**src/rtl/maze_mem_arbiter.sv**
```systemverilog
// Round-robin arbiter sharing the single-port maze RAM between the solver (S) and host (H).
// The current owner may hold the port with a lock for a bounded run of consecutive grants.
module maze_mem_arbiter #(
  parameter int ADDR_W   = 8,
  parameter int DATA_W   = 1,
  parameter int LOCK_MAX = 4
) (
  input  logic              clk,
  input  logic              rst,
  input  logic              s_req,
  input  logic              s_lock,
  input  logic              s_wr,
  input  logic [ADDR_W-1:0] s_addr,
  input  logic [DATA_W-1:0] s_wdata,
  output logic              s_gnt,
  output logic              s_rvalid,
  output logic [DATA_W-1:0] s_rdata,
  input  logic              h_req,
  input  logic              h_lock,
  input  logic              h_wr,
  input  logic [ADDR_W-1:0] h_addr,
  input  logic [DATA_W-1:0] h_wdata,
  output logic              h_gnt,
  output logic              h_rvalid,
  output logic [DATA_W-1:0] h_rdata,
  output logic [ADDR_W-1:0] mem_addr,
  output logic              mem_wr,
  output logic              mem_rd,
  output logic [DATA_W-1:0] mem_din,
  input  logic [DATA_W-1:0] mem_dout,
  output logic              busy
);

  typedef enum logic [1:0] {
    OWN_NONE = 2'd0,
    OWN_S    = 2'd1,
    OWN_H    = 2'd2
  } owner_t;

  localparam logic [4:0] LOCK_LIM = 5'(LOCK_MAX);

  owner_t            owner_q, owner_d;
  logic              last_h_q, last_h_d;
  logic [3:0]        lock_cnt_q, lock_cnt_d;
  logic              s_rvalid_q, s_rvalid_d;
  logic              h_rvalid_q, h_rvalid_d;

  logic              own_req, own_lock, own_wr, oth_req;
  logic [ADDR_W-1:0] own_addr;
  logic [DATA_W-1:0] own_wdata;
  logic              act, keep, served_h;

  always_comb begin
    own_req   = 1'b0;
    own_lock  = 1'b0;
    own_wr    = 1'b0;
    own_addr  = '0;
    own_wdata = '0;
    oth_req   = 1'b0;
    case (owner_q)
      OWN_S: begin
        own_req   = s_req;
        own_lock  = s_lock;
        own_wr    = s_wr;
        own_addr  = s_addr;
        own_wdata = s_wdata;
        oth_req   = h_req;
      end
      OWN_H: begin
        own_req   = h_req;
        own_lock  = h_lock;
        own_wr    = h_wr;
        own_addr  = h_addr;
        own_wdata = h_wdata;
        oth_req   = s_req;
      end
      default: ;
    endcase

    act = (owner_q != OWN_NONE) && own_req;
    // lock_cnt_q counts earlier locked grants of this tenure; the current one is number lock_cnt_q+1
    keep = act && (!oth_req || (own_lock && (({1'b0, lock_cnt_q} + 5'd1) < LOCK_LIM)));
    // The current owner counts as served in this cycle, so a tie goes to the other side
    served_h = (owner_q == OWN_NONE) ? last_h_q : (owner_q == OWN_H);

    if (keep) begin
      owner_d = owner_q;
    end else if (s_req && h_req) begin
      owner_d = served_h ? OWN_S : OWN_H;
    end else if (s_req) begin
      owner_d = OWN_S;
    end else if (h_req) begin
      owner_d = OWN_H;
    end else begin
      owner_d = OWN_NONE;
    end
    last_h_d = served_h;

    lock_cnt_d = '0;
    if (keep && own_lock) begin
      lock_cnt_d = ({1'b0, lock_cnt_q} < LOCK_LIM) ? lock_cnt_q + 4'd1 : lock_cnt_q;
    end

    mem_addr = act ? own_addr : '0;
    mem_wr   = act && own_wr;
    mem_rd   = act && !own_wr;
    mem_din  = (act && own_wr) ? own_wdata : '0;

    s_rvalid_d = mem_rd && (owner_q == OWN_S);
    h_rvalid_d = mem_rd && (owner_q == OWN_H);
  end

  always_ff @(posedge clk) begin
    if (rst) begin
      owner_q    <= OWN_NONE;
      last_h_q   <= 1'b1;
      lock_cnt_q <= '0;
      s_rvalid_q <= 1'b0;
      h_rvalid_q <= 1'b0;
    end else begin
      owner_q    <= owner_d;
      last_h_q   <= last_h_d;
      lock_cnt_q <= lock_cnt_d;
      s_rvalid_q <= s_rvalid_d;
      h_rvalid_q <= h_rvalid_d;
    end
  end

  assign s_gnt    = (owner_q == OWN_S);
  assign h_gnt    = (owner_q == OWN_H);
  assign s_rvalid = s_rvalid_q;
  assign h_rvalid = h_rvalid_q;
  assign s_rdata  = s_rvalid_q ? mem_dout : '0;
  assign h_rdata  = h_rvalid_q ? mem_dout : '0;
  assign busy     = s_gnt | h_gnt | s_rvalid_q | h_rvalid_q;

endmodule

```
**config.mk**
```make
export PLATFORM = ihp-sg13g2
export DESIGN_NAME = maze_mem_arbiter
export DESIGN_NICKNAME = d
export VERILOG_FILES = /design/src/rtl/maze_mem_arbiter.sv
export SDC_FILE = /design/constraint.sdc
export NUM_CORES = 1
export LEC_CHECK = 0
export BUFFER_PORTS_ARGS = -buffer_cell sg13g2_buf_1
export CORE_AREA = 24 24 87 90
export DETAILED_ROUTE_END_ITERATION = 8
export DIE_AREA = 0 0 111 114
export GPL_TIMING_DRIVEN = 0
export PLACE_DENSITY = 0.7
export SLEW_MARGIN = 20
export SYNTH_ARGS = -nofsm -noshare
export SYNTH_HDL_FRONTEND = slang
export SYNTH_SLANG_ARGS = --single-unit
```
**constraint.sdc**
```tcl
create_clock -name clk -period 3.11 [get_ports clk]
set_input_delay 0.933 -clock clk [delete_from_list [all_inputs] [get_ports clk]]
set_output_delay 0.933 -clock clk [all_outputs]
set_load 0.02 [all_outputs]
```
==> metrics.txt, run 1 <==
Slew @ Worst Pin 0.189 ns; min-delay worst type reg2reg; fraction of layout cells with a size suffix above 1 6.62%; Buf+Inv Stages, Crit Path 4; startpoint types input pin; commonest non-fill, non-tap cell in the layout buf_1; Slew headroom 92.5%; first-pass GRT wire length 5780 um; Worst-path clk slew 0.05 ns; CP Capture Type output port; die area 12,700 um2; gr usage total 4.21%; Yosys top cell by area dfrbpq_1; DP HPWL 3200 um; Post-Route WL 3690 um; worst clock skew 0.00221 ns; drc violations 0; PortBufs 43; Pwr Density 149 nW/um2; max-cap violation count 0; count of final setup violators 0; commonest cells after routing, fill and taps aside buf_1 (51), nor2_1 (12), a22oi_1 (11); Syn. warnings 1; Distinct cells, synth 26; RD Place Congestion 0.641; Synth top area share 33.7%; max-fanout violation count 0; cells on worst reg2reg path 8; Fin. Hold Viols 0; crit path to mem_addr[5]; worst-path cell chain buf_1, nor2b_1, a22oi_1, buf_4, buf_1, nor2_1, buf_1; Final period util 88.4%; post-CTS sizing 0; Core ar. 3800 um2; Die Wd 111 um; multi-input logic area 709 um2; crit path DAT 1.82 ns; Vias/cell 5.67; Main synth FF type dfrbpq_1; DR pass1 iterations 4; reg2reg end lock_cnt_q[1]$_SDFFE_PP0N_; flop2flop setup slack 1.77 ns; Cell Rows 16; TritonCTS sink count 9; IO Pins 45; final max-slew violation count 0; crit path max-delay cell type nor2b_1; Initial Utilization 34.4%; setup TNS 0 ns; Max Root-Sink Buffers 2; remaining global-route overflow 0; crit-path max FO 8; largest net degree at the start of global routing 9; peak supply drop 1470 uV; placed cells 147; most frequent CP cell buf_1; area growth from synthesis to layout 34.1%; initial antenna violation count 0; top post-synthesis cells by area dfrbpq_1 (34%), a22oi_1 (9.1%), buf_16 (6.9%); Chip Height 114 um; total leakage power 134 nW; CTS Hold Buffers Added 0; hold slack 0.312 ns; filler cell count in the final layout 243; RSZ-0062 raised after global routing no; Gate Count Post-Synth 90; critical path class in2out; Via Count 856; post-DR wirelength/cell 24.5 um; cell family with most CP delay buffers and inverters; hold depth 1; CTS Root Cell buf_2; CTS Buf Count 3; Routed Antenna Nets 0; status complete, no violations; H-tree depth 1; WP depth 7; DR iter-0 viols 74; CTS tree built; Synth Register Bits 9; antenna diode count 0; Final #Nets 179; register area 441 um2; Setup crit start s_req; post-route minimum period 2.75 ns; non-filler instance count after layout 151; worst skew pair latency 0.15 ns; post-CTS setup buffer count 0; Syn Std Cell Area 1310 um2; Well-Tap Cells 0; register area share after synthesis 33.7%; fmax 364 MHz; CP peak stage delay 0.20 ns; CP Data Required Time 2.18 ns; syn avg cell area 14.5 um2; r2r startpoint owner_q[1]$_SDFFE_PP0N_; vias in the first global route 865
-- cell usage after synthesis, drive strengths merged (4+ instances only) --
master / instances
a21oi: 5
a22oi: 11
buf: 6
dfrbpq: 9
inv: 4
nand2: 6
nand3: 5
nand3b: 6
nor2: 12
nor2b: 4
o21ai: 4
-- power breakdown --
group	internal, mW	total, mW	switching, mW
Clock	0.0201	0.0449	0.0247
Sequential	0.158	0.160	0.00174
Combinational	0.0262	0.0566	0.0303
Total	0.204	0.261	0.0567
-- sequential cells by signal (all words and copies together) (netlist names) --
name        count
h_rvalid        1
lock_cnt_q      4
s_rvalid        1
owner_q         2
last_h_q        1
-- layout make-up --
type                            instances  share of cell area [%]
Tie cell                                9                    3.72
Buffer                                  6                    7.34
Sequential cell                         9                    25.1
Clock inverter                          1                   0.310
Clock buffer                            3                    1.55
Timing Repair Buffer                   49                    20.3
Inverter                                4                    1.24
Multi-Input combinational cell         70                    40.4
-- how the worst min path moves through the flow --
stage	startpoint	endpoint	slack (ns)
after floorplan	lock_cnt_q[3]$_SDFFE_PP0N_	lock_cnt_q[3]$_SDFFE_PP0N_	0.28
after global placement	lock_cnt_q[3]$_SDFFE_PP0N_	lock_cnt_q[3]$_SDFFE_PP0N_	0.30
after detailed placement	lock_cnt_q[3]$_SDFFE_PP0N_	lock_cnt_q[3]$_SDFFE_PP0N_	0.30
after CTS	lock_cnt_q[3]$_SDFFE_PP0N_	lock_cnt_q[3]$_SDFFE_PP0N_	0.32
after global routing	lock_cnt_q[3]$_SDFFE_PP0N_	lock_cnt_q[3]$_SDFFE_PP0N_	0.33
final	lock_cnt_q[3]$_SDFFE_PP0N_	lock_cnt_q[3]$_SDFFE_PP0N_	0.31
-- through the flow --
step	setup slack [ns]	utilization (%)	power (mW)	instance area [um2]
detailed placement	0.371	45.3	0.218	1720
global placement	0.525	44.1	0.215	1680
global route	0.248	46.1	0.274	1750
floorplan	0.763	-	0.198	1370
CTS	0.366	46.1	0.263	1750
finish	0.362	46.1	0.261	1750
-- layer usage --
layer	track usage, %	vias up	routed length, um
Metal1	-	446	-
Metal2	8.68	388	1350
Metal3	8.16	22	2180
Metal4	0	0	167
Metal5	0	-	0
-- cell families after synthesis --
kind of cell	Yosys count	synth area share [%]
other	1	0.555
flip-flops	9	33.7
AND/OR/NAND/NOR	46	34.1
multiplexers	1	1.39
AO/OA/AOI/OAI	23	18.7
buffers and inverters	10	11.5
Power figures use the tool's default switching activity.
==> inputs of run 2 (changes only) <==
--- a/config.mk
+++ b/config.mk
@@ -5,12 +5,13 @@
 export SDC_FILE = /design/constraint.sdc
 export NUM_CORES = 1
 export LEC_CHECK = 0
+export ABC_AREA = 1
 export BUFFER_PORTS_ARGS = -buffer_cell sg13g2_buf_1
 export CORE_AREA = 24 24 87 90
 export DETAILED_ROUTE_END_ITERATION = 8
 export DIE_AREA = 0 0 111 114
 export GPL_TIMING_DRIVEN = 0
-export PLACE_DENSITY = 0.7
+export PLACE_DENSITY = 0.66
 export SLEW_MARGIN = 20
 export SYNTH_ARGS = -nofsm -noshare
 export SYNTH_HDL_FRONTEND = slang
==> run 2 against run 1 <==
First-iteration DRC count is 46% lower; die area did not move; worst hold slack worse by 0.013 ns; synthesized cell count up 10%; sequential power about the same; wire length decreased by 16%; fmax down 1.6%; critical path depth increased by 1; clock skew rose by 0.0015 ns; combinational power grew 7.4%; critical endpoint is now mem_din; largest power group unchanged; highest routed layer unchanged.
==> metrics.txt, run 2 <==
register area share after synthesis 37.8%; RSZ-0062 raised after global routing no; Distinct cells, synth 19; reg2reg end lock_cnt_q[3]$_SDFFE_PP0N_; area growth from synthesis to layout 37.0%; syn avg cell area 11.8 um2; placed cells 154; Design Area, Final 1600 um2; Synth Register Bits 9; top post-synthesis cells by area dfrbpq_1 (38%), nand2_1 (12%), inv_1 (9.8%); crit path max-delay cell type o21ai_1; Max Root-Sink Buffers 2; switching share of power 23.4%; clock group share of total power 16.8%; flop2flop setup slack 2.02 ns; gr usage total 3.60%; Cell Rows 16; Gate Count Post-Synth 99; commonest non-fill, non-tap cell in the layout buf_1; CTS Buf Count 3; first-pass GRT wire length 4920 um; dpl cell area 1570 um2; DP HPWL 2840 um; PortBufs 44; cell-internal power 0.206 mW; worst clock skew 0.00373 ns; peak supply drop 757 uV; critical path class in2out; remaining global-route overflow 0; crit-path max FO 8; worst skew pair latency 0.16 ns; H-tree depth 1; antenna diode count 0; max reg flops 4; post-CTS setup buffer count 0; Most flops, register lock_cnt_q; Fin. Hold Viols 0; Chip Height 114 um; Slew @ Worst Pin 0.233 ns; fraction of layout cells with a size suffix above 1 5.06%; Routed Antenna Nets 0; Metal4 wire len 15 um; Slew headroom 90.7%; r2r startpoint owner_q[1]$_SDFFE_PP0N_; Seq pwr share 60.6%; Pwr Density 168 nW/um2; TritonCTS sink count 9; Main synth FF type dfrbpq_1; Worst-path clk slew 0.06 ns; max-cap violation count 0; combinational power share 22.6%; commonest cells after routing, fill and taps aside buf_1 (48), inv_1 (22), nand2_1 (19); most frequent CP cell buf_1; Well-Tap Cells 0; fmax 358 MHz; Synth top area share 37.8%; startpoint types input pin; count leader, synth inv_1; Total Power 0.269 mW; DR pass1 iterations 4; non-filler instance count after layout 158; count of final setup violators 0; highest metal used Metal4; die area 12,700 um2; CP peak stage delay 0.21 ns; cells on worst reg2reg path 4; Buf+Inv Stages, Crit Path 5; post-layout util 42.0%; CP Data Required Time 2.18 ns; RD Place Congestion 0.626; Post-Route WL 3100 um; Metal2 wire length 1330 um; vias in the first global route 780; total leakage power 141 nW; post-route minimum period 2.79 ns; Switch Pwr 0.0630 mW; largest net degree at the start of global routing 9; initial antenna violation count 0; Via Count 719; Final #Nets 186; Vias/cell 4.55; Syn. warnings 1; CTS Hold Buffers Added 0; Die Wd 111 um; setup TNS 0 ns; Initial Utilization 30.7%; cell family with most CP delay buffers and inverters; Setup crit start h_req; Regs by FF count lock_cnt_q x4, owner_q x2; CP Capture Type output port; CTS Root Cell buf_2; status complete, no violations; CTS tree built; post-CTS sizing 0; crit path to mem_din; Core ar. 3800 um2; final max-slew violation count 0; drc violations 0; filler cell count in the final layout 252; WP depth 8; Syn Std Cell Area 1170 um2; top cells by count, synth inv_1 (21), nand2_1 (19), a22oi_1 (9), dfrbpq_1 (9), nand2b_1 (9); crit path DAT 1.86 ns; DR iter-0 viols 40; IO Pins 45; worst-path cell chain buf_1, inv_1, o21ai_1, buf_2, buf_1, nand2_1, nor2_1, buf_1; Metal3 routed WL 1760 um; post-DR wirelength/cell 19.6 um; max-fanout violation count 0; min-delay worst type reg2reg; Final period util 89.8%; Yosys top cell by area dfrbpq_1
[run 2: layer usage]
metal | vias to the layer above | global-route usage [%]
Metal2 | 292 | 7.52
Metal1 | 422 | -
Metal5 | - | 0
Metal4 | 0 | 0
Metal3 | 5 | 6.91
[run 2: cell families (layout without fill, tap and decap cells)]
family,after synthesis,in the layout,share of synthesized area [%]
buffers and inverters,24,75,12.1
other,1,9,0.622
AO/OA/AOI/OAI,15,15,13.0
XOR/XNOR,2,2,2.49
flip-flops,9,9,37.8
AND/OR/NAND/NOR,48,48,33.9
[run 2: layout make-up]
cell class	count	area (um2)	share of cell area [%]
multi-input cells	65	577	36.1
flip-flops and latches	9	441	27.6
repair buffers	47	341	21.3
inverters	22	125	7.83
tie cells	9	65.3	4.09
clock buffers	3	27.2	1.70
plain buffers	2	16.3	1.02
clock inverters	1	5.44	0.341
[run 2: power by group through the flow]
stage | Sequential [mW] | Clock, mW | Combinational [mW]
after floorplan | 0.165 | 0 | 0.0394
after global placement | 0.165 | 0 | 0.0584
after detailed placement | 0.165 | 0 | 0.0613
after CTS | 0.163 | 0.0463 | 0.0615
after global routing | 0.163 | 0.0505 | 0.0679
final | 0.163 | 0.0451 | 0.0608
[run 2: how the worst min path moves through the flow]
stage                          startpoint                         end  slack [ns]  cells after the start
6_report       lock_cnt_q[3]$_SDFFE_PP0N_  lock_cnt_q[3]$_SDFFE_PP0N_        0.30                      1
2_1_floorplan  lock_cnt_q[3]$_SDFFE_PP0N_  lock_cnt_q[3]$_SDFFE_PP0N_        0.27                      1
4_1_cts        lock_cnt_q[3]$_SDFFE_PP0N_  lock_cnt_q[3]$_SDFFE_PP0N_        0.30                      1
5_1_grt        lock_cnt_q[3]$_SDFFE_PP0N_  lock_cnt_q[3]$_SDFFE_PP0N_        0.32                      1
3_3_place_gp   lock_cnt_q[3]$_SDFFE_PP0N_  lock_cnt_q[3]$_SDFFE_PP0N_        0.28                      1
3_5_place_dp   lock_cnt_q[3]$_SDFFE_PP0N_  lock_cnt_q[3]$_SDFFE_PP0N_        0.28                      1
[run 2: metrics by stage]
step	setup WS [ns]	hold slack (ns)
finish	0.316	0.298
global route	0.215	0.320
CTS	0.312	0.303
detailed placement	0.309	0.278
global placement	0.440	0.277
floorplan	0.656	0.267
